The PDK used here is IHP SG13G2 with a modified .lib file: the timing, capacitance and power values were changed, while the .lef, .gds and wire RC files are unchanged. All results below are for the modified .lib, and differ from what the original PDK gives.

--- src/rtl/ps2_move_decoder_pkg.sv ---
// Shared scan-code constants, receiver state encoding and key-to-command map
// for the PS/2 move decoder.
package ps2_move_decoder_pkg;

    localparam logic [7:0] SC_E0    = 8'hE0;
    localparam logic [7:0] SC_F0    = 8'hF0;
    localparam logic [7:0] SC_LEFT  = 8'h6B;
    localparam logic [7:0] SC_RIGHT = 8'h74;
    localparam logic [7:0] SC_DOWN  = 8'h72;
    localparam logic [7:0] SC_UP    = 8'h75;
    localparam logic [7:0] SC_A     = 8'h1C;
    localparam logic [7:0] SC_D     = 8'h23;
    localparam logic [7:0] SC_S     = 8'h1B;
    localparam logic [7:0] SC_W     = 8'h1D;

    typedef enum logic [1:0] {
        RX_IDLE,
        RX_DATA,
        RX_PARITY,
        RX_STOP
    } rx_state_e;

    typedef enum logic [2:0] {
        CMD_NONE,
        CMD_LEFT,
        CMD_RIGHT,
        CMD_DOWN,
        CMD_ROT
    } cmd_e;

    // Extended codes are the arrow keys; plain codes are the WASD cluster.
    function automatic cmd_e map_key(input logic ext, input logic [7:0] code);
        cmd_e cmd;
        cmd = CMD_NONE;
        if (ext) begin
            case (code)
                SC_LEFT:  cmd = CMD_LEFT;
                SC_RIGHT: cmd = CMD_RIGHT;
                SC_DOWN:  cmd = CMD_DOWN;
                SC_UP:    cmd = CMD_ROT;
                default:  cmd = CMD_NONE;
            endcase
        end else begin
            case (code)
                SC_A:    cmd = CMD_LEFT;
                SC_D:    cmd = CMD_RIGHT;
                SC_S:    cmd = CMD_DOWN;
                SC_W:    cmd = CMD_ROT;
                default: cmd = CMD_NONE;
            endcase
        end
        return cmd;
    endfunction

endpackage

--- src/rtl/ps2_move_decoder_rx.sv ---
// PS/2 frame receiver: synchronises the raw lines, detects falling clock edges,
// reassembles 11-bit frames and flags framing, parity and timeout errors.
module ps2_move_decoder_rx
    import ps2_move_decoder_pkg::*;
#(
    parameter int unsigned TIMEOUT_CYCLES = 50000
) (
    input  logic       clk,
    input  logic       rst,
    input  logic       ps2_clk,
    input  logic       ps2_data,
    output logic [7:0] byte_o,
    output logic       byte_valid_o,
    output logic       err_o
);

    localparam int unsigned TW = $clog2(TIMEOUT_CYCLES + 1);

    logic          clk_meta_q, clk_sync_q, clk_prev_q;
    logic          data_meta_q, data_sync_q;
    logic          fall_c;
    rx_state_e     state_q, state_d;
    logic [2:0]    bitcnt_q, bitcnt_d;
    logic [7:0]    shift_q, shift_d;
    logic          par_q, par_d;
    logic [TW-1:0] tmo_q, tmo_d;
    logic [7:0]    byte_q, byte_d;
    logic          valid_q, valid_d;
    logic          err_q, err_d;

    // Synchronisers idle high so reset never looks like a falling edge.
    always_ff @(posedge clk) begin
        if (rst) begin
            clk_meta_q  <= 1'b1;
            clk_sync_q  <= 1'b1;
            clk_prev_q  <= 1'b1;
            data_meta_q <= 1'b1;
            data_sync_q <= 1'b1;
        end else begin
            clk_meta_q  <= ps2_clk;
            clk_sync_q  <= clk_meta_q;
            clk_prev_q  <= clk_sync_q;
            data_meta_q <= ps2_data;
            data_sync_q <= data_meta_q;
        end
    end

    assign fall_c = clk_prev_q & ~clk_sync_q;

    always_ff @(posedge clk) begin
        if (rst) begin
            state_q  <= RX_IDLE;
            bitcnt_q <= '0;
            shift_q  <= '0;
            par_q    <= 1'b0;
            tmo_q    <= '0;
            byte_q   <= '0;
            valid_q  <= 1'b0;
            err_q    <= 1'b0;
        end else begin
            state_q  <= state_d;
            bitcnt_q <= bitcnt_d;
            shift_q  <= shift_d;
            par_q    <= par_d;
            tmo_q    <= tmo_d;
            byte_q   <= byte_d;
            valid_q  <= valid_d;
            err_q    <= err_d;
        end
    end

    always_comb begin
        state_d  = state_q;
        bitcnt_d = bitcnt_q;
        shift_d  = shift_q;
        par_d    = par_q;
        tmo_d    = '0;
        byte_d   = byte_q;
        valid_d  = 1'b0;
        err_d    = 1'b0;

        if (!fall_c && state_q != RX_IDLE) begin
            tmo_d = tmo_q + TW'(1);
        end

        case (state_q)
            RX_IDLE: begin
                if (fall_c) begin
                    if (!data_sync_q) begin
                        state_d  = RX_DATA;
                        bitcnt_d = 3'd0;
                    end else begin
                        err_d = 1'b1;
                    end
                end
            end
            RX_DATA: begin
                if (fall_c) begin
                    shift_d  = {data_sync_q, shift_q[7:1]};
                    bitcnt_d = bitcnt_q + 3'd1;
                    if (bitcnt_q == 3'd7) begin
                        state_d = RX_PARITY;
                    end
                end
            end
            RX_PARITY: begin
                if (fall_c) begin
                    par_d   = data_sync_q;
                    state_d = RX_STOP;
                end
            end
            RX_STOP: begin
                if (fall_c) begin
                    state_d = RX_IDLE;
                    if (data_sync_q && (^{shift_q, par_q})) begin
                        byte_d  = shift_q;
                        valid_d = 1'b1;
                    end else begin
                        err_d = 1'b1;
                    end
                end
            end
            default: state_d = RX_IDLE;
        endcase

        // A stalled partial frame is dropped after TIMEOUT_CYCLES quiet cycles.
        if (!fall_c && state_q != RX_IDLE && tmo_q == TW'(TIMEOUT_CYCLES - 1)) begin
            state_d = RX_IDLE;
            err_d   = 1'b1;
            tmo_d   = '0;
        end
    end

    assign byte_o       = byte_q;
    assign byte_valid_o = valid_q;
    assign err_o        = err_q;

endmodule

--- src/rtl/ps2_move_decoder.sv ---
// Turns received PS/2 scan codes into one-cycle Tetris move commands,
// tracking E0 (extended) and F0 (break) prefixes.
module ps2_move_decoder
    import ps2_move_decoder_pkg::*;
#(
    parameter int unsigned TIMEOUT_CYCLES = 50000
) (
    input  logic       clk,
    input  logic       rst,
    input  logic       ps2_clk,
    input  logic       ps2_data,
    output logic       left,
    output logic       right,
    output logic       down,
    output logic       ro,
    output logic [7:0] scan_code,
    output logic       scan_valid,
    output logic       frame_err
);

    logic [7:0] rx_byte;
    logic       rx_valid;
    logic       rx_err;
    cmd_e       cmd_c;
    logic       ext_q, ext_d;
    logic       brk_q, brk_d;
    logic       left_q, left_d;
    logic       right_q, right_d;
    logic       down_q, down_d;
    logic       ro_q, ro_d;

    ps2_move_decoder_rx #(
        .TIMEOUT_CYCLES(TIMEOUT_CYCLES)
    ) u_rx (
        .clk         (clk),
        .rst         (rst),
        .ps2_clk     (ps2_clk),
        .ps2_data    (ps2_data),
        .byte_o      (rx_byte),
        .byte_valid_o(rx_valid),
        .err_o       (rx_err)
    );

    always_ff @(posedge clk) begin
        if (rst) begin
            ext_q   <= 1'b0;
            brk_q   <= 1'b0;
            left_q  <= 1'b0;
            right_q <= 1'b0;
            down_q  <= 1'b0;
            ro_q    <= 1'b0;
        end else begin
            ext_q   <= ext_d;
            brk_q   <= brk_d;
            left_q  <= left_d;
            right_q <= right_d;
            down_q  <= down_d;
            ro_q    <= ro_d;
        end
    end

    always_comb begin
        ext_d   = ext_q;
        brk_d   = brk_q;
        left_d  = 1'b0;
        right_d = 1'b0;
        down_d  = 1'b0;
        ro_d    = 1'b0;
        cmd_c   = map_key(ext_q, rx_byte);

        if (rx_err) begin
            ext_d = 1'b0;
            brk_d = 1'b0;
        end else if (rx_valid) begin
            case (rx_byte)
                SC_E0: ext_d = 1'b1;
                SC_F0: brk_d = 1'b1;
                default: begin
                    // Break codes only clear the prefix state; makes fire a command.
                    if (!brk_q) begin
                        left_d  = (cmd_c == CMD_LEFT);
                        right_d = (cmd_c == CMD_RIGHT);
                        down_d  = (cmd_c == CMD_DOWN);
                        ro_d    = (cmd_c == CMD_ROT);
                    end
                    ext_d = 1'b0;
                    brk_d = 1'b0;
                end
            endcase
        end
    end

    assign left       = left_q;
    assign right      = right_q;
    assign down       = down_q;
    assign ro         = ro_q;
    assign scan_code  = rx_byte;
    assign scan_valid = rx_valid;
    assign frame_err  = rx_err;

endmodule

--- config.mk ---
export PLATFORM = ihp-sg13g2
export DESIGN_NAME = ps2_move_decoder
export DESIGN_NICKNAME = d
export VERILOG_FILES = /design/src/rtl/ps2_move_decoder_pkg.sv /design/src/rtl/ps2_move_decoder_rx.sv /design/src/rtl/ps2_move_decoder.sv
export SDC_FILE = /design/constraint.sdc
export NUM_CORES = 1
export LEC_CHECK = 0
export ABC_CLOCK_PERIOD_IN_PS = 2200
export BUFFER_PORTS_ARGS = -buffer_cell sg13g2_buf_2
export CORE_ASPECT_RATIO = 1.75
export CORE_UTILIZATION = 45
export CTS_CLUSTER_SIZE = 8
export DETAILED_ROUTE_END_ITERATION = 16
export GPL_TIMING_DRIVEN = 0
export LIB_FILES = /design/modified/sg13g2_stdcell_typ_1p20V_25C.lib
export SKIP_LAST_GASP = 1
export SLEW_MARGIN = 20
export SYNTH_ARGS = -nofsm -noshare
export SYNTH_HDL_FRONTEND = slang
export SYNTH_SLANG_ARGS = --single-unit
export TNS_END_PERCENT = 10
--- constraint.sdc ---
create_clock -name clk -period 2.2 [get_ports clk]
set_input_delay 0.44 -clock clk [delete_from_list [all_inputs] [get_ports clk]]
set_output_delay 0.44 -clock clk [all_outputs]
set_load 0.02 [all_outputs]
--- ihp-sg13g2_excerpts/config.mk ---
# Some lines of ihp-sg13g2/config.mk
# The design's config.mk overrides what is set with ?=.
export DONT_USE_CELLS += \
sg13g2_lgcp_1 \
sg13g2_sighold \
sg13g2_slgcp_1 \
sg13g2_dfrbp_2
export IO_PLACER_V ?= Metal2
export IO_PLACER_H ?= Metal3
export CORE_MARGIN ?= 17.5
export PLACE_DENSITY ?= 0.65
export MIN_ROUTING_LAYER    ?= Metal2
export MAX_ROUTING_LAYER    ?= Metal5
--- ihp-sg13g2_excerpts/tech.lef ---
# Some lines of ihp-sg13g2/lef/sg13g2_tech.lef
LAYER Metal1
  TYPE ROUTING ;
  DIRECTION HORIZONTAL ;
  PITCH 0.42 ;
  WIDTH 0.16 ;
END Metal1
LAYER Metal2
  TYPE ROUTING ;
  DIRECTION VERTICAL ;
  PITCH 0.48 ;
  WIDTH 0.20 ;
END Metal2
LAYER Metal3
  TYPE ROUTING ;
  DIRECTION HORIZONTAL ;
  PITCH 0.42 ;
  WIDTH 0.20 ;
END Metal3
LAYER Metal4
  TYPE ROUTING ;
  DIRECTION VERTICAL ;
  PITCH 0.48 ;
  WIDTH 0.20 ;
END Metal4
LAYER Metal5
  TYPE ROUTING ;
  DIRECTION HORIZONTAL ;
  PITCH 0.42 ;
  WIDTH 0.20 ;
END Metal5
# Some lines of ihp-sg13g2/lef/sg13g2_stdcell.lef
SITE CoreSite
  CLASS CORE ;
  SIZE 0.48 BY 3.78 ;
END CoreSite
--- ihp-sg13g2_excerpts/setRC.tcl ---
# Some lines of ihp-sg13g2/setRC.tcl
# kohm/um and pF/um, for estimates until the routed wires are extracted.
set_layer_rc -layer Metal2 -resistance 2.53519E-03 -capacitance 1.69121E-04
set_layer_rc -layer Metal3 -resistance 1.54329E-03 -capacitance 1.82832E-04
set_layer_rc -layer Metal4 -resistance 6.31424E-04 -capacitance 1.66454E-04
set_layer_rc -layer Metal5 -resistance 6.84051E-04 -capacitance 8.57431E-05
set_wire_rc -signal -resistance 2.07259E-03 -capacitance 1.73072E-04
set_wire_rc -clock -resistance 2.48603E-03 -capacitance 1.44812E-04
--- ihp-sg13g2_excerpts/modified/cells.lib ---
/* Modified .lib (not the original IHP SG13G2 values) */
/* Excerpt of the modified library that the flow read. It holds, for a selection of cell families,
   the type with the most instances after synthesis of run 1. Some cells of the worst setup path
   after layout of run 1 are included. Some of that path's arcs have their delay table, with only
   the index points near the path's slews and loads. Further tables are examples, with their first
   few index points only. Other cells, attributes and tables are omitted. */
/* /design/modified/sg13g2_stdcell_typ_1p20V_25C.lib (modified) */
library (sg13g2_stdcell_typ_1p20V_25C) {
  delay_model : table_lookup;
  capacitive_load_unit (1,pf);
  leakage_power_unit : "1pW";
  time_unit : "1ns";
  voltage_unit : "1V";
  nom_voltage : 1.2;
  power_lut_template (POWER_7x7ds1) {
    variable_1 : input_transition_time;
    variable_2 : total_output_net_capacitance;
  }
  lu_table_template (TIMING_DELAY_7x7ds1) {
    variable_1 : input_net_transition;
    variable_2 : total_output_net_capacitance;
  }
  power_lut_template (passive_POWER_7x1ds1) {
    variable_1 : input_transition_time;
  }
  cell (sg13g2_a21oi_1) {
    area : 9.072;
    cell_leakage_power : 258.718;
    pin (Y) {
      direction : "output";
      function : "!((A1*A2)+B1)";
      max_capacitance : 0.3;
      timing () {
        related_pin : "A1";
        timing_sense : negative_unate;
        timing_type : combinational;
        cell_rise (TIMING_DELAY_7x7ds1) {
          index_1 ("0.0186, 0.0966, 0.174");
          index_2 ("0.001, 0.0234, 0.039");
          values ( \
            "0.03659, 0.139388, 0.209614", \
            "0.0566653, 0.164706, 0.235263", \
            "0.0676545, 0.185993, 0.257447" \
          );
        }
      }
    }
    pin (A1) {
      direction : "input";
      capacitance : 0.00232072;
      rise_capacitance : 0.00229916;
      fall_capacitance : 0.00234228;
    }
    pin (A2) {
      direction : "input";
      capacitance : 0.00234811;
      rise_capacitance : 0.00238378;
      fall_capacitance : 0.00231243;
    }
    pin (B1) {
      direction : "input";
      capacitance : 0.00221628;
      rise_capacitance : 0.00227058;
      fall_capacitance : 0.002162;
    }
  }
  cell (sg13g2_and2_1) {
    area : 9.072;
    cell_leakage_power : 176.141;
    pin (X) {
      direction : "output";
      function : "(A*B)";
      max_capacitance : 0.3;
      timing () {
        related_pin : "A";
        timing_sense : positive_unate;
        timing_type : combinational;
        cell_rise (TIMING_DELAY_7x7ds1) {
          index_1 ("0.0186, 0.0966");
          index_2 ("0.001, 0.0234");
          values ( \
            "0.0550269, 0.112118", \
            "0.0817444, 0.139643" \
          );
        }
      }
    }
    pin (A) {
      direction : "input";
      capacitance : 0.00254256;
      rise_capacitance : 0.00254437;
      fall_capacitance : 0.00254074;
    }
    pin (B) {
      direction : "input";
      capacitance : 0.00253612;
      rise_capacitance : 0.0025895;
      fall_capacitance : 0.00248274;
    }
  }
  cell (sg13g2_buf_1) {
    area : 7.2576;
    cell_leakage_power : 246.007;
    pin (X) {
      direction : "output";
      function : "A";
      max_capacitance : 0.3;
    }
    pin (A) {
      direction : "input";
      capacitance : 0.00167491;
      rise_capacitance : 0.00169662;
      fall_capacitance : 0.0016532;
    }
  }
  cell (sg13g2_buf_8) {
    area : 23.5872;
    pin (X) {
      direction : "output";
      function : "A";
      max_capacitance : 2.4;
      timing () {
        related_pin : "A";
        timing_sense : positive_unate;
        timing_type : combinational;
        cell_rise (TIMING_DELAY_7x7ds1) {
          index_1 ("0.0186, 0.0966");
          index_2 ("0.001, 0.1872, 0.312");
          values ( \
            "0.0731902, 0.168611, 0.226077", \
            "0.122719, 0.21968, 0.276951" \
          );
        }
      }
    }
    pin (A) {
      direction : "input";
      capacitance : 0.00633868;
      rise_capacitance : 0.00644455;
      fall_capacitance : 0.00623281;
    }
  }
  cell (sg13g2_dfrbpq_1) {
    area : 48.9888;
    cell_leakage_power : 775.984;
    pin (Q) {
      direction : "output";
      function : "IQ";
      max_capacitance : 0.3;
      timing () {
        related_pin : "CLK";
        timing_sense : non_unate;
        timing_type : rising_edge;
        cell_rise (TIMING_DELAY_7x7ds1) {
          index_1 ("0.0186, 0.0966");
          index_2 ("0.001, 0.0234, 0.039");
          values ( \
            "0.123486, 0.175029, 0.209249", \
            "0.153168, 0.205165, 0.239476" \
          );
        }
      }
    }
    pin (CLK) {
      direction : "input";
      capacitance : 0.0026035;
      rise_capacitance : 0.00279119;
      fall_capacitance : 0.00238453;
      internal_power () {
        rise_power (passive_POWER_7x1ds1) {
          index_1 ("0.0186, 0.0966");
          values ( \
            "0.012041, 0.0116199" \
          );
        }
      }
    }
    pin (D) {
      direction : "input";
      capacitance : 0.00133444;
      rise_capacitance : 0.00132496;
      fall_capacitance : 0.00134394;
    }
    pin (RESET_B) {
      direction : "input";
      capacitance : 0.00478146;
      rise_capacitance : 0.00479079;
      fall_capacitance : 0.00477368;
    }
    ff (IQ,IQN) {
      clear : "RESET_B'";
      clocked_on : "CLK";
      next_state : "D";
    }
  }
  cell (sg13g2_inv_1) {
    area : 5.4432;
    cell_leakage_power : 97.0249;
    pin (Y) {
      direction : "output";
      function : "!(A)";
      max_capacitance : 0.3;
      timing () {
        related_pin : "A";
        timing_sense : negative_unate;
        timing_type : combinational;
        cell_rise (TIMING_DELAY_7x7ds1) {
          index_1 ("0.0186, 0.0966, 0.174");
          index_2 ("0.001, 0.0234, 0.039");
          values ( \
            "0.0189195, 0.0781051, 0.117886", \
            "0.0366467, 0.117189, 0.158555", \
            "0.0455026, 0.148148, 0.194338" \
          );
        }
      }
    }
    pin (A) {
      direction : "input";
      capacitance : 0.0029248;
      rise_capacitance : 0.00297758;
      fall_capacitance : 0.00287202;
    }
  }
  cell (sg13g2_mux2_1) {
    area : 18.144;
    cell_leakage_power : 362.118;
    pin (X) {
      direction : "output";
      function : "(!S*A0)+(S*A1)";
      max_capacitance : 0.3;
      timing () {
        related_pin : "A0";
        timing_sense : positive_unate;
        timing_type : combinational;
        cell_rise (TIMING_DELAY_7x7ds1) {
          index_1 ("0.0186, 0.0966");
          index_2 ("0.001, 0.0234, 0.039");
          values ( \
            "0.0855388, 0.162, 0.210062", \
            "0.12399, 0.200812, 0.248977" \
          );
        }
      }
      internal_power () {
        related_pin : "S";
        rise_power (POWER_7x7ds1) {
          index_1 ("0.0186, 0.0966");
          index_2 ("0.001, 0.0234");
          values ( \
            "0.0138875, 0.0144698", \
            "0.0137477, 0.0143005" \
          );
        }
      }
    }
    pin (A0) {
      direction : "input";
      capacitance : 0.00219663;
      rise_capacitance : 0.00223018;
      fall_capacitance : 0.00216308;
    }
    pin (A1) {
      direction : "input";
      capacitance : 0.00227884;
      rise_capacitance : 0.00231225;
      fall_capacitance : 0.00224543;
    }
    pin (S) {
      direction : "input";
      capacitance : 0.00398974;
      rise_capacitance : 0.00402631;
      fall_capacitance : 0.00395318;
    }
  }
  cell (sg13g2_nand2_1) {
    area : 7.2576;
    cell_leakage_power : 154.367;
    pin (Y) {
      direction : "output";
      function : "!(A*B)";
      max_capacitance : 0.3;
    }
    pin (A) {
      direction : "input";
      capacitance : 0.00256848;
      rise_capacitance : 0.0026056;
      fall_capacitance : 0.00253136;
    }
    pin (B) {
      direction : "input";
      capacitance : 0.00265053;
      rise_capacitance : 0.00275547;
      fall_capacitance : 0.00254558;
    }
  }
  cell (sg13g2_nand4_1) {
    area : 10.8864;
    pin (Y) {
      direction : "output";
      function : "!(A*B*C*D)";
      max_capacitance : 0.3;
      timing () {
        related_pin : "B";
        timing_sense : negative_unate;
        timing_type : combinational;
        cell_fall (TIMING_DELAY_7x7ds1) {
          index_1 ("0.0966, 0.174, 0.3294");
          index_2 ("0.001, 0.0234, 0.039");
          values ( \
            "0.0873941, 0.253103, 0.363743", \
            "0.103982, 0.280436, 0.39189", \
            "0.127951, 0.330145, 0.446252" \
          );
        }
      }
    }
    pin (A) {
      direction : "input";
      capacitance : 0.00255522;
      rise_capacitance : 0.0025832;
      fall_capacitance : 0.00252723;
    }
    pin (B) {
      direction : "input";
      capacitance : 0.0026792;
      rise_capacitance : 0.00276521;
      fall_capacitance : 0.00259318;
    }
    pin (C) {
      direction : "input";
      capacitance : 0.00269587;
      rise_capacitance : 0.00279319;
      fall_capacitance : 0.00259855;
    }
    pin (D) {
      direction : "input";
      capacitance : 0.00266941;
      rise_capacitance : 0.00277793;
      fall_capacitance : 0.0025609;
    }
  }
  cell (sg13g2_nor2_1) {
    area : 7.2576;
    cell_leakage_power : 191.553;
    pin (Y) {
      direction : "output";
      function : "!(A+B)";
      max_capacitance : 0.3;
      timing () {
        related_pin : "A";
        timing_sense : negative_unate;
        timing_type : combinational;
        cell_fall (TIMING_DELAY_7x7ds1) {
          index_1 ("0.174, 0.3294, 0.6408");
          index_2 ("0.001, 0.0234");
          values ( \
            "0.0804806, 0.19196", \
            "0.104896, 0.25658", \
            "0.13785, 0.351605" \
          );
        }
      }
      internal_power () {
        related_pin : "B";
        rise_power (POWER_7x7ds1) {
          index_1 ("0.0186, 0.0966, 0.174");
          index_2 ("0.001, 0.0234, 0.039");
          values ( \
            "0.0021685, 0.0025741, 0.00257653", \
            "0.00208752, 0.0023282, 0.00236268", \
            "0.00223711, 0.00230673, 0.00232521" \
          );
        }
      }
    }
    pin (A) {
      direction : "input";
      capacitance : 0.00270621;
      rise_capacitance : 0.00268084;
      fall_capacitance : 0.00273157;
    }
    pin (B) {
      direction : "input";
      capacitance : 0.00259796;
      rise_capacitance : 0.00266357;
      fall_capacitance : 0.00253235;
    }
  }
  cell (sg13g2_nor3_1) {
    area : 9.072;
    pin (Y) {
      direction : "output";
      function : "!(A+B+C)";
      max_capacitance : 0.3;
      timing () {
        related_pin : "B";
        timing_sense : negative_unate;
        timing_type : combinational;
        cell_rise (TIMING_DELAY_7x7ds1) {
          index_1 ("0.0966, 0.174, 0.3294");
          index_2 ("0.001, 0.0234");
          values ( \
            "0.116744, 0.361662", \
            "0.136032, 0.393411", \
            "0.161464, 0.454023" \
          );
        }
      }
    }
    pin (A) {
      direction : "input";
      capacitance : 0.00267977;
      rise_capacitance : 0.00264342;
      fall_capacitance : 0.00271612;
    }
    pin (B) {
      direction : "input";
      capacitance : 0.00268981;
      rise_capacitance : 0.00268126;
      fall_capacitance : 0.00269837;
    }
    pin (C) {
      direction : "input";
      capacitance : 0.0025799;
      rise_capacitance : 0.0026488;
      fall_capacitance : 0.00251099;
    }
  }
  cell (sg13g2_o21ai_1) {
    area : 9.072;
    cell_leakage_power : 191.226;
    pin (Y) {
      direction : "output";
      function : "!((A1+A2)*B1)";
      max_capacitance : 0.3;
      timing () {
        related_pin : "A1";
        timing_sense : negative_unate;
        timing_type : combinational;
        cell_rise (TIMING_DELAY_7x7ds1) {
          index_1 ("0.0186, 0.0966, 0.174");
          index_2 ("0.001, 0.0234, 0.039");
          values ( \
            "0.0528048, 0.176665, 0.261477", \
            "0.0753252, 0.202265, 0.287301", \
            "0.0899684, 0.224174, 0.309521" \
          );
        }
      }
    }
    pin (A1) {
      direction : "input";
      capacitance : 0.00293325;
      rise_capacitance : 0.00301384;
      fall_capacitance : 0.00285266;
    }
    pin (A2) {
      direction : "input";
      capacitance : 0.00290632;
      rise_capacitance : 0.00306896;
      fall_capacitance : 0.00274368;
    }
    pin (B1) {
      direction : "input";
      capacitance : 0.00279238;
      rise_capacitance : 0.00287067;
      fall_capacitance : 0.00271409;
    }
  }
  cell (sg13g2_or2_1) {
    area : 9.072;
    cell_leakage_power : 320.557;
    pin (X) {
      direction : "output";
      function : "(A+B)";
      max_capacitance : 0.3;
    }
    pin (A) {
      direction : "input";
      capacitance : 0.00232062;
      rise_capacitance : 0.00231174;
      fall_capacitance : 0.0023295;
    }
    pin (B) {
      direction : "input";
      capacitance : 0.00215929;
      rise_capacitance : 0.00220802;
      fall_capacitance : 0.00211055;
    }
  }
  cell (sg13g2_or3_1) {
    area : 12.7008;
    pin (X) {
      direction : "output";
      function : "(A+B+C)";
      max_capacitance : 0.3;
      timing () {
        related_pin : "C";
        timing_sense : positive_unate;
        timing_type : combinational;
        cell_rise (TIMING_DELAY_7x7ds1) {
          index_1 ("0.0186, 0.0966, 0.174");
          index_2 ("0.001, 0.0234");
          values ( \
            "0.0710632, 0.154378", \
            "0.116735, 0.201182", \
            "0.145429, 0.231368" \
          );
        }
      }
    }
    pin (A) {
      direction : "input";
      capacitance : 0.00243858;
      rise_capacitance : 0.00244852;
      fall_capacitance : 0.00242864;
    }
    pin (B) {
      direction : "input";
      capacitance : 0.00237597;
      rise_capacitance : 0.00241052;
      fall_capacitance : 0.00234143;
    }
    pin (C) {
      direction : "input";
      capacitance : 0.0022589;
      rise_capacitance : 0.00234943;
      fall_capacitance : 0.00216837;
    }
  }
  cell (sg13g2_tiehi) {
    area : 7.2576;
    cell_leakage_power : 154.456;
    pin (L_HI) {
      direction : "output";
      function : "1";
    }
  }
  cell (sg13g2_xnor2_1) {
    area : 14.5152;
    cell_leakage_power : 257.092;
    pin (Y) {
      direction : "output";
      function : "!(A^B)";
      max_capacitance : 0.3;
      timing () {
        related_pin : "A";
        timing_sense : non_unate;
        timing_type : combinational;
        cell_rise (TIMING_DELAY_7x7ds1) {
          index_1 ("0.0186, 0.0966, 0.174");
          index_2 ("0.001, 0.0234");
          values ( \
            "0.0533082, 0.182687", \
            "0.080299, 0.214211", \
            "0.0970663, 0.24144" \
          );
        }
      }
    }
    pin (A) {
      direction : "input";
      capacitance : 0.00404769;
      rise_capacitance : 0.00407159;
      fall_capacitance : 0.00402379;
    }
    pin (B) {
      direction : "input";
      capacitance : 0.00366358;
      rise_capacitance : 0.00367892;
      fall_capacitance : 0.00364825;
    }
  }
}
# results with the modified .lib
After elaboration in Yosys (flattened, before gate mapping)
Index checks and enable logic that the tools add are counted.
{"block": "op_classes", "n_div": 0, "n_addsub": 2, "muxes": 23, "shifts": 0, "order_cmp": 0, "reduce_logical": 20, "n_eq_ne": 25, "mul": 0, "bitwise": 8}
{"operator": "8-bit by 7-bit equality test with 1-bit output, second input constant", "count": 4}
{"operator": "8-bit by 5-bit equality test with 1-bit output, second input constant", "count": 3}
{"operator": "3-bit case mux with 4 select lines", "count": 2}
{"operator": "16-bit by 1-bit adder with 16-bit output, second input constant", "count": 1}
{"operator": "16-bit equality test, second input constant", "count": 1}
{"operator": "8-bit equality test, second input constant", "count": 2}
{"operator": "2-bit 2-to-1 mux", "count": 6}
{"operator": "3-bit 2-to-1 mux", "count": 4}
{"operator": "2-bit by 1-bit != test with 1-bit output, second input constant", "count": 5}
{"operator": "9-bit parity", "count": 1}
{"operator": "8-bit by 6-bit equality test with 1-bit output, second input constant", "count": 1}
{"operator": "2-bit case mux with 4 select lines", "count": 1}
{"operator": "2-bit AND reduction", "count": 4}
{"operator": "1-bit NOT", "count": 7}
{"operator": "3-bit by 2-bit equality test with 1-bit output, second input constant", "count": 2}
{"operator": "3-bit equality test, second input constant", "count": 2}
{"operator": "1-bit 2-to-1 mux", "count": 6}
{"operator": "1-bit case mux with 2 select lines", "count": 3}
{"operator": "3-bit case mux with 2 select lines", "count": 1}
{"operator": "6-bit AND reduction", "count": 1}
{"operator": "3-bit OR reduction", "count": 2}
{"operator": "6-bit OR reduction", "count": 1}
{"operator": "2-bit equality test, second input constant", "count": 2}
{"operator": "4-bit AND reduction", "count": 1}
{"operator": "other kinds (11)", "count": 15}
{"block": "word_totals", "rom_bits": 0, "out_inout_bits": 14, "word_cells": 97, "ramBits": 0, "in_bits": 4, "n_memories": 0, "register_bits": 51, "latchBits": 0}

Longest topological paths before layout
Gate-level depths: netlist of run 1.
{"block": "depth", "depth_word": 6, "ltp_mapped": 7, "depth_no_buf": 5}

Modules after synthesis
Synthesis of run 1 repeated with hierarchy kept, for this count alone.
{"block": "hier_totals", "hier_cells": 276, "area_unflattened_um2": 4860.6}
{"mod": "ps2_move_decoder_rx", "area_per_inst_um2": 4089.6, "cells_per_inst": 224, "n_inst": 1, "seq_area_each_um2": 2204.5}
{"mod": "ps2_move_decoder", "area_per_inst_um2": 771.0, "cells_per_inst": 52, "n_inst": 1, "seq_area_each_um2": 293.9}

Worst setup path after synthesis of run 1
OpenSTA, ideal clock, no wires.
{"block": "synth_timing", "path_kind": "input-to-reg", "start": "input rst", "end": "register down_q, in the netlist down", "t_arrival_ns": 1.072, "n_path_buf": 1, "required_time_ns": 2.102, "cell_stages": 6, "setup_slack_ns": 1.031, "path_cell_list": "buf_2 or2_1 nor2_1 nand3_1 nor2_1 nor2b_1"}
{"block": "synth_between", "elab_chain_cells": 1}
{"item": "start: declaration", "line_no": "ps2_move_decoder.sv:9", "rtl": "input logic rst,"}
{"item": "6-bit OR reduction (no source line)"}
{"item": "end signal: assignment", "line_no": "ps2_move_decoder.sv:57", "rtl": "down_q <= down_d;"}
{"item": "end: declaration", "line_no": "ps2_move_decoder.sv:29", "rtl": "logic down_q, down_d;"}
No other way between the ends.
A chain may end at the register's enable or synchronous reset.

Worst setup path after layout of run 1
{"block": "layout_timing", "start": "register u_rx.tmo_q[8]", "end": "register u_rx.tmo_q[7]"}
{"block": "layout_between", "elab_chain_cells": 3}
{"item": "start: declaration", "line_no": "ps2_move_decoder_rx.sv:26", "rtl": "logic [TW-1:0] tmo_q, tmo_d;"}
{"item": "start signal: assignment", "line_no": "ps2_move_decoder_rx.sv:65", "rtl": "tmo_q <= tmo_d;"}
{"item": "16-bit equality test", "line_no": "ps2_move_decoder_rx.sv:127", "rtl": "if (!fall_c && state_q != RX_IDLE && tmo_q == TW'(TIMEOUT_CYCLES - 1)) begin"}
{"item": "1-bit logical AND", "line_no": "ps2_move_decoder_rx.sv:127"}
{"item": "3-bit OR reduction (no source line)"}
No other way between the ends.

The excerpt's cells in the synthesized netlist of run 1
{"cell": "dfrbpq_1", "count": 51, "area_um2": 2498.4}
{"cell": "nor2_1", "count": 36, "area_um2": 261.3}
{"cell": "a21oi_1", "count": 16, "area_um2": 145.2}
{"cell": "o21ai_1", "count": 14, "area_um2": 127.0}
{"cell": "nand2_1", "count": 14, "area_um2": 101.6}
{"cell": "mux2_1", "count": 12, "area_um2": 217.7}
{"cell": "xnor2_1", "count": 12, "area_um2": 174.2}
{"cell": "and2_1", "count": 9, "area_um2": 81.6}
{"cell": "nor3_1", "count": 9, "area_um2": 81.6}
{"cell": "inv_1", "count": 8, "area_um2": 43.5}
{"cell": "nand4_1", "count": 7, "area_um2": 76.2}
{"cell": "or2_1", "count": 7, "area_um2": 63.5}
{"cell": "buf_1", "count": 7, "area_um2": 50.8}
{"cell": "buf_8", "count": 4, "area_um2": 94.3}
{"cell": "or3_1", "count": 1, "area_um2": 12.7}
{"cell": "tiehi", "count": 1, "area_um2": 7.3}
{"cell": "other types (14)", "count": 73, "area_um2": 798.2}
{"cell": "all cells", "count": 281, "area_um2": 4835.2}

Slew, load and delay along the final worst setup path of run 1
Extracted parasitics: loads include the wires, and delays are computed at the effective capacitance, not at the whole load.
{"block": "layout_launch", "path_kind": "reg-to-reg", "launch_clock_arrival_ns": 0.3039}
{"cell": "dfrbpq_1", "pins": "CLK to Q", "edges": "rise to rise", "wire_delay_in_ns": 0.0000, "input_transition_ns": 0.0615, "load_cap_pF": 0.0069, "arc_delay_ns": 0.1534}
{"cell": "buf_8", "pins": "A to X", "edges": "rise to rise", "wire_delay_in_ns": 0.0000, "input_transition_ns": 0.0303, "load_cap_pF": 0.0070, "arc_delay_ns": 0.0837}
{"cell": "buf_1", "pins": "A to X", "edges": "rise to rise", "wire_delay_in_ns": 0.0000, "input_transition_ns": 0.0232, "load_cap_pF": 0.0337, "arc_delay_ns": 0.1913}
{"cell": "nand4_1", "pins": "B to Y", "edges": "rise to fall", "wire_delay_in_ns": 0.0004, "input_transition_ns": 0.1872, "load_cap_pF": 0.0080, "arc_delay_ns": 0.1622}
{"cell": "nor3_1", "pins": "B to Y", "edges": "fall to rise", "wire_delay_in_ns": 0.0001, "input_transition_ns": 0.1225, "load_cap_pF": 0.0029, "arc_delay_ns": 0.1439}
{"cell": "or3_1", "pins": "C to X", "edges": "rise to rise", "wire_delay_in_ns": 0.0000, "input_transition_ns": 0.1118, "load_cap_pF": 0.0070, "arc_delay_ns": 0.1450}
{"cell": "buf_8", "pins": "A to X", "edges": "rise to rise", "wire_delay_in_ns": 0.0000, "input_transition_ns": 0.0546, "load_cap_pF": 0.0344, "arc_delay_ns": 0.1130}
{"cell": "buf_8", "pins": "A to X", "edges": "rise to rise", "wire_delay_in_ns": 0.0009, "input_transition_ns": 0.0406, "load_cap_pF": 0.0111, "arc_delay_ns": 0.0924}
{"cell": "buf_1", "pins": "A to X", "edges": "rise to rise", "wire_delay_in_ns": 0.0000, "input_transition_ns": 0.0264, "load_cap_pF": 0.0382, "arc_delay_ns": 0.2097}
{"cell": "nor2_1", "pins": "A to Y", "edges": "rise to fall", "wire_delay_in_ns": 0.0002, "input_transition_ns": 0.2108, "load_cap_pF": 0.0029, "arc_delay_ns": 0.0965}
{"block": "layout_capture", "t_arrival_ns": 1.6968, "required_time_ns": 2.4109, "setup_slack_ns": 0.7141}

# results with the modified .lib
==> results of run 1 <==
[metrics by stage]
stage	utilization [%]	setup WS, ns
after floorplan	-	1.03
after global placement	51.9	0.896
after detailed placement	52.6	0.571
after CTS	54.6	0.699
after global routing	54.6	0.578
final	54.6	0.714
[power breakdown]
part           total [mW]  internal, mW  switching [mW]
combinational      0.0309        0.0101          0.0208
clock               0.499         0.305           0.194
sequential           1.35          1.35         0.00129
[cells by family after synthesis]
| logic type | share of synthesized area (%) |
|---|---|
| AOI/OAI and AO/OA | 7.31 |
| xor gates and xnor gates | 6.60 |
| buffers and inverters | 4.95 |
| DFF | 51.7 |
| muxes | 4.92 |
| other | 0.150 |
| and+or+nand+nor | 24.4 |
[path summary, 6_finish.rpt]
| kind | to | slack, ns | depth (start not counted) |
|---|---|---|---|
| setup / recovery | u_rx.tmo_q[7] | 0.71 | 9 |
| setup reg to reg | u_rx.tmo_q[7] | 0.71 | 9 |
| hold / removal | brk_q | 0.24 | 2 |
| hold reg to reg | brk_q | 0.24 | 2 |
[registers in the layout (all words and copies together), names as in the netlist, 2 cells and up]
signal         cells
u_rx.state_q       2
u_rx.tmo_q        16
u_rx.bitcnt_q      3
u_rx.byte_o        8
u_rx.shift_q       8
[worst register-to-register path: stages (launching register included)]
cell and delay [ns]:
dfrbpq_1 0.15, buf_8 0.08, buf_1 0.19, nand4_1 0.16, nor3_1 0.14, or3_1 0.14, buf_8 0.11, buf_8 0.09
buf_1 0.21, nor2_1 0.10
[cell usage in the layout, fill, tap and decap left out, types with 7 or more instances in the layout]
cell	count
xnor2_1	12
nor2b_1	21
tiehi	51
nor2_1	36
nand3_1	12
dfrbpq_1	51
or2_1	7
nor3_1	9
and2_1	9
a21oi_1	16
buf_2	20
o21ai_1	14
buf_1	17
inv_1	8
nand2_1	14
mux2_1	12
xor2_1	10
nand4_1	7
buf_4	15
[cell type report]
type	count	area, sq um
multi-input cells	205	2090
tie cells	51	370
clock buffers	14	203
flip-flops and latches	51	2500
inverters	8	43.5
plain buffers	16	196
fillers	600	4670
repair buffers	26	218
[routing by layer]
layer	share of wire (%)	wire length, um	global-route usage, %	vias up
Metal3	38	2690	7.59	15
Metal1	-	-	-	1114
Metal2	61	4300	15.9	846
Metal5	0	0	0	-
Metal4	1.2	83	0.0488	0
==> metrics.csv, run 1 <==
metric;value;unit
outcome;finished clean;
rows;35;
core-area;10300;sq um
h-tree-depth;3;
wl_per_cell;19.1;um
hold_ws;0.235;ns
insertedDiodeCount;0;
netlist_top_cells_count;dfrbpq_1 (51), nor2_1 (36), nor2b_1 (21), a21oi_1 (16);
drv_fanout;0;
io_pins;18;
place_hpwl;5370;um
crit_top_cell;buf_8;
cp-startpoint;u_rx.tmo_q[8];
end_kind;register;
slowest_stage;buf_1;
start_util;47.0;%
worst-setup-path-type;reg -> reg;
nets;372;
power;1.88;mW
die_w;113;um
timing.final.crit_share;67.5;%
final-hold-violation-count;0;
post-synth-top-count-cell;dfrbpq_1;
r2r-start;u_rx.tmo_q[8];
synth_area_leaders;dfrbpq_1 (52%), nor2_1 (5.4%), mux2_1 (4.5%), nor2b_1 (3.9%), xnor2_1 (3.6%);
clock_skew;0.00552;ns
drtIter0Drc;102;
place_area;5420;sq um
dieArea;19500;sq um
antenna_found_initial;0;
yosys_warnings;1;
cts_hold_buf;0;
synth_top_area_cell;dfrbpq_1;
period_needed;1.49;ns
via_per_inst;5.32;
worst_hold_path_type;reg -> reg;
syn_inst;281;
leakage;770;nW
cp_max_fo;8;
dp_cells;357;
tightest_slew;0.342;ns
fmaxAchievable;673;MHz
cp.required;2.41;ns
cts_tree;done;
grt_setup_unrepaired;no;
clk_pin_slew;0.06;ns
worstHoldStart;brk_q;
area_growth;16.2;%
cts_setup_buffers;0;
final_cells;371;
drv_slew;0;
design_area;5620;sq um
io_buffers;16;
grt_usage;5.65;%
cts_buffer_depth;2;
wl;7070;um
ys_seq_area_share;51.7;%
die_y;172;um
p_per_area;335;nW/um^2
yosysTopAreaCellShare;51.7;%
avgSynthCellArea;17.2;sq um
grt_pass1_vias;1997;
crit_chain;buf_8 > buf_1 > nand4_1 > nor3_1 > or3_1 > buf_8 > buf_8 > buf_1 > nor2_1;
finalSetupTns;0;ns
grt_max_degree;9;
grt_first_pass_wirelength;12100;um
crit_path_max_incr_delay;0.21;ns
cts-root-buf;buf_4;
syn_area;4840;sq um
crit_family;buffers and inverters;
cp.arrival;1.70;ns
route.vias.total;1975;
grt_overflow_total;0;
synth-main-ff-cell;dfrbpq_1;
synth.distinct_cells;30;
setup_viol_count_final;0;
worst-path-buf-inv;5;
cts.sinks;51;
insertion_delay;0.31;ns
setup.worst_path.start_class;register;
synth-seq-cells;51;
drc;0;
taps;0;
slew_headroom;86.4;%
ant_nets;0;
gp_congestion;0.446;
peakVddDrop;4.96;mV
max_cap_viol_count;0;
first_pass_iters;4;
cts_buffers;9;
cts.repair.resized;0;
drive_gt1_share;11.1;%
Power figures use the tool's default switching activity.
==> inputs of run 2 (changes only) <==
ABC_CLOCK_PERIOD_IN_PS = 1200   (was 2200)
PLACE_DENSITY = 0.66   (was not set)
clock period = 1.2 ns   (was 2.2 ns; I/O delays follow)
# results with the modified .lib
==> run 2 against run 1 <==
Clock power grew 82%. Via count grew 5.4%. Largest power group unchanged. Sequential share of layout area shrank 1.3 points. Sequential power grew 84%.
==> metrics.csv, run 2 (synthesized netlist as in run 1, its figures left out) <==
metric;value;unit;change
grt_usage;5.68;%;was 5.65%
nets;385;;was 372
cts_buffer_depth;2;;unchanged
grt_pass1_vias;2036;;was 1,997
cp.required;1.42;ns;was 2.41 ns
wl_per_cell;18.8;um;was 19.1 um
core-area;10300;sq um;unchanged
largest_register_ffs;16;;unchanged
seq_area;2510;sq um;was 2500 sq um
io_buffers;16;;unchanged
drc;0;;unchanged
grt_overflow_total;0;;unchanged
slowest_stage;mux2_1;;was buf_1
dp_cells;357;;unchanged
tightest_slew;0.348;ns;was 0.342 ns
period_needed;1.18;ns;was 1.49 ns
drtIter0Drc;121;;was 102
fill_cells;589;;was 600
outcome;finished clean;;unchanged
via_per_inst;5.42;;was 5.32
finalSetupTns;0;ns;unchanged
clk_pin_slew;0.07;ns;was 0.06 ns
grt_setup_unrepaired;yes;;was no
die_y;172;um;unchanged
largest_register;u_rx.tmo_q;;unchanged
clock_skew;0.00573;ns;was 0.00552 ns
route.vias.total;2082;;was 1,975
place_hpwl;5400;um;was 5370 um
crit_chain;xnor2_1 > xnor2_1 > xnor2_1 > mux2_1 > buf_8 > buf_8 > mux2_1;;was buf_8 > buf_1 > nand4_1 > nor3_1 > or3_1 > buf_8 > buf_8 > buf_1 > nor2_1
drv_fanout;0;;unchanged
cts.sinks;51;;unchanged
end_kind;register;;unchanged
antenna_found_initial;0;;unchanged
taps;0;;unchanged
dieArea;19500;sq um;unchanged
peakVddDrop;6.07;mV;was 4.96 mV
leakage;745;nW;was 770 nW
io_pins;18;;unchanged
h-tree-depth;3;;unchanged
first_pass_iters;4;;unchanged
worst-path-buf-inv;2;;was 5
setup_viol_count_final;0;;unchanged
max_cap_viol_count;0;;unchanged
insertedDiodeCount;0;;unchanged
r2r_cells;7;;was 9
insertion_delay;0.31;ns;about the same
slew_headroom;86.1;%;was 86.4%
rows;35;;unchanged
layout_commonest_cell;tiehi;;
grt_max_degree;9;;unchanged
hold_depth;2;;unchanged
crit_family;multiplexers;;was buffers and inverters
die_w;113;um;unchanged
multi_input_area;2110;sq um;was 2090 sq um
cts_buffers;9;;unchanged
start_util;47.0;%;unchanged
worst-setup-path-type;reg -> reg;;unchanged
timing.final.crit_share;98.0;%;was 67.5%
cp_num_cells;7;;was 9
crit_top_cell;xnor2_1;;was buf_8
cts_hold_buf;0;;unchanged
cts-root-buf;buf_4;;unchanged
p_per_area;594;nW/um^2;was 335 nW/um^2
cp_max_fo;8;;unchanged
crit_path_max_incr_delay;0.22;ns;was 0.21 ns
worst_hold_path_type;in -> reg;;was reg -> reg
fmaxAchievable;850;MHz;was 673 MHz
drv_slew;0;;unchanged
cts_tree;done;;unchanged
dr_wl_metal3;2600;um;was 2690 um
setup.worst_path.start_class;register;;unchanged
cp.arrival;1.39;ns;was 1.70 ns
final-hold-violation-count;0;;unchanged
wl_metal2;4500;um;was 4300 um
ant_nets;0;;unchanged
wl_metal4;106;um;was 83 um
drive_gt1_share;13.8;%;was 11.1%
wl;7210;um;was 7070 um
area_growth;20.1;%;was 16.2%
gp_congestion;0.446;;about the same
layout_common_cells;tiehi (51), dfrbpq_1 (45), nor2_1 (36);;was dfrbpq_1 (51), tiehi (51), nor2_1 (36)
grt_first_pass_wirelength;12100;um;about the same
final_cells;384;;was 371
-- run 2: cell count changes in the layout (fill, tap and decap cells not counted) --
cell      previous run  this run
dfrbpq_2             0         6
dfrbpq_1            51        45
buf_1               17        26
nor3_1               9         8
nor4_1               3         2
nor4_2               0         1
buf_8                4         8
nor3_2               0         1
-- run 2: worst paths after layout --
kind / from / end / slack (ns)
setup / recovery: u_rx.par_q / u_rx.byte_o[6] / 0.02
hold / removal: ps2_data / u_rx.data_meta_q / 0.11
setup reg to reg: u_rx.par_q / u_rx.byte_o[6] / 0.02
hold reg to reg: brk_q / brk_q / 0.25
-- run 2: cell type report --
cell class | count | area share, %
plain buffers | 16 | 3.62
flip-flops and latches | 51 | 43.2
inverters | 8 | 0.750
repair buffers | 39 | 6.25
clock buffers | 14 | 3.50
tie cells | 51 | 6.37
multi-input cells | 205 | 36.3
-- run 2: what timing repair did --
item	4_1_cts	5_1_grt
resized for setup	14	5
setup buffers	3	10
endpoints found under the setup margin	17	18
pin swaps	6	4
-- run 2: where the power goes --
part / internal [mW] / switching, mW / total [mW]
sequential: 2.48 / 0.00218 / 2.48
combinational: 0.0198 / 0.0388 / 0.0587
clock: 0.559 / 0.350 / 0.910
-- run 2: layer usage --
metal / share of wire [%] / GRT usage, %
Metal5: 0 / 0
Metal4: 1.5 / 0
Metal3: 36 / 7.51
Metal2: 62 / 16.2
-- run 2: through the flow --
stage / worst slack, ns / power (mW) / util [%] / area [sq um] / hold WS (ns)
3_3_place_gp: 0.0960 / 2.58 / 51.9 / 5340 / 0.227
6_report: 0.0238 / 3.45 / 56.5 / 5810 / 0.112
2_1_floorplan: 0.200 / 2.56 / - / 5200 / 0.210
4_1_cts: -0.0194 / 3.48 / 55.4 / 5700 / 0.0928
5_1_grt: -0.0427 / 3.54 / 56.5 / 5810 / 0.0737
3_5_place_dp: -0.270 / 2.58 / 52.6 / 5420 / 0.235
==> inputs of run 3 (changes only) <==
HOLD_SLACK_MARGIN = 0.15   (was not set)
# results with the modified .lib
==> run 3 against run 2 <==
Count of clock-buffer cells in the layout is the same. Final area grew 0.56%. Register-to-register slack is essentially flat. Via count shrank 0.53%. Maximum frequency shrank 0.55%. Utilization grew 0.32 points. Combinational power grew 8.2%. Critical path depth is the same.
==> metrics.csv, run 3 (synthesized netlist as in run 1, its figures left out) <==
metric;value;unit;change
via_per_inst;5.37;;was 5.42
power;3.46;mW;was 3.45 mW
hold_ws;0.185;ns;was 0.112 ns
die_y;172;um;unchanged
taps;0;;unchanged
start_util;47.0;%;unchanged
drc;0;;unchanged
worst-setup-path-type;reg -> reg;;unchanged
timing.final.crit_share;98.6;%;was 98.0%
gp_congestion;0.446;;unchanged
worstHoldStart;rst;;was ps2_data
route.vias.total;2071;;was 2,082
worst_hold_path_type;in -> reg;;unchanged
fmaxAchievable;846;MHz;was 850 MHz
seq_area;2510;sq um;unchanged
cts_tree;done;;unchanged
ant_nets;0;;unchanged
slew_headroom;86.1;%;about the same
drv_slew;0;;unchanged
first_pass_iters;4;;unchanged
core-area;10300;sq um;unchanged
insertion_delay;0.31;ns;about the same
leakage;742;nW;was 745 nW
cts-root-buf;buf_4;;unchanged
layout_common_cells;tiehi (51), dfrbpq_1 (45), nor2_1 (36);;unchanged
layout_commonest_cell;tiehi;;unchanged
peakVddDrop;6.19;mV;was 6.07 mV
wl_metal2;4490;um;was 4500 um
io_pins;18;;unchanged
largest_register_ffs;16;;unchanged
area_growth;20.8;%;was 20.1%
place_area;5420;sq um;unchanged
dr_wl_metal3;2590;um;was 2600 um
setup.worst_path.start_class;register;;unchanged
wl_per_cell;18.8;um;about the same
drv_fanout;0;;unchanged
wl;7240;um;was 7210 um
fill_cells;587;;was 589
die_w;113;um;unchanged
grt_first_pass_wirelength;12100;um;unchanged
io_buffers;16;;unchanged
r2r-start;u_rx.shift_q[6];;was u_rx.par_q
clk_pin_slew;0.07;ns;about the same
crit-reg2reg-capture;u_rx.byte_o[6];;unchanged
wl_metal4;159;um;was 106 um
drtIter0Drc;128;;was 121
place_hpwl;5400;um;unchanged
dieArea;19500;sq um;unchanged
grt_usage;5.68;%;about the same
outcome;finished clean;;unchanged
max_cap_viol_count;0;;unchanged
grt_pass1_vias;2034;;was 2,036
cts_buffer_depth;2;;unchanged
largest_register;u_rx.tmo_q;;unchanged
p_per_area;592;nW/um^2;was 594 nW/um^2
r2r_cells;7;;unchanged
multi_input_area;2110;sq um;unchanged
ff2ff_setup_slack;0.02;ns;about the same
grt_max_degree;9;;unchanged
h-tree-depth;3;;unchanged
tightest_slew;0.348;ns;about the same
clock_skew;0.00625;ns;was 0.00573 ns
grt_overflow_total;0;;unchanged
final-hold-violation-count;0;;unchanged
insertedDiodeCount;0;;unchanged
cp.required;1.41;ns;was 1.42 ns
setup_viol_count_final;0;;unchanged
cp.arrival;1.40;ns;was 1.39 ns
grt_setup_unrepaired;yes;;unchanged
design_area;5840;sq um;was 5810 sq um
period_needed;1.18;ns;about the same
whs_endpoint;u_rx.byte_o[4];;was u_rx.data_meta_q
rows;35;;unchanged
nets;387;;was 385
antenna_found_initial;0;;unchanged
cp_max_fo;8;;unchanged
hold_depth;3;;was 2
cts_buffers;9;;unchanged
end_kind;register;;unchanged
drive_gt1_share;13.7;%;was 13.8%
cts.sinks;51;;unchanged
[run 3: worst max-delay path, stage by stage (launching register included)]
cell,delay [ns]
dfrbpq_2,0.17
xnor2_1,0.09
xnor2_1,0.10
xnor2_1,0.14
mux2_1,0.22
buf_8,0.11
buf_8,0.11
mux2_1,0.15
[run 3: timing repair]
item / CTS / global route
hold buffers: 2 / 0
pin swaps: 6 / 4
gates resized for setup: 14 / 5
endpoints found under the setup margin: 17 / 18
endpoints found under the hold margin: 2 / 0
gates cloned: 0 / 0
setup buffers: 3 / 10
[run 3: power by group]
group / internal (mW) / switching, mW
logic: 0.0244 / 0.0391
registers: 2.48 / 0.00220
clock network: 0.559 / 0.352
total: 3.06 / 0.394
[run 3: how the worst max path moves through the flow]
stage                                 to  cells after the start             from
after floorplan           u_rx.byte_o[1]                      7  u_rx.state_q[0]
after global placement    u_rx.byte_o[0]                      7  u_rx.state_q[0]
after detailed placement  u_rx.tmo_q[13]                      9    u_rx.tmo_q[8]
after CTS                 u_rx.byte_o[6]                      7       u_rx.par_q
after global routing      u_rx.byte_o[5]                      8  u_rx.clk_sync_q
final                     u_rx.byte_o[6]                      7  u_rx.shift_q[6]
[run 3: layout make-up]
| type | count | share of cell area, % |
|---|---|---|
| timing repair buffer | 41 | 6.77 |
| inverter | 8 | 0.746 |
| clock buffer | 14 | 3.48 |
| tie | 51 | 6.34 |
| buffer | 16 | 3.60 |
| multi-input combinational | 205 | 36.1 |
| sequential | 51 | 43.0 |
[run 3: stage by stage]
step | worst slack [ns] | std cells | utilization, % | TNS (ns)
finish | 0.0173 | 386 | 56.8 | 0
global route | -0.0427 | 386 | 56.8 | -0.290
CTS | -0.0194 | 376 | 55.7 | -0.0835
detailed placement | -0.270 | 357 | 52.6 | -4.02
global placement | 0.0960 | 347 | 51.9 | 0
floorplan | 0.200 | 331 | - | 0
[run 3: per-layer routing]
metal,up-vias,track usage [%],share of wire [%]
Metal1,1147,-,-
Metal2,887,16.3,62
Metal3,37,7.47,36
Metal4,0,0,2.2
Metal5,-,0,0
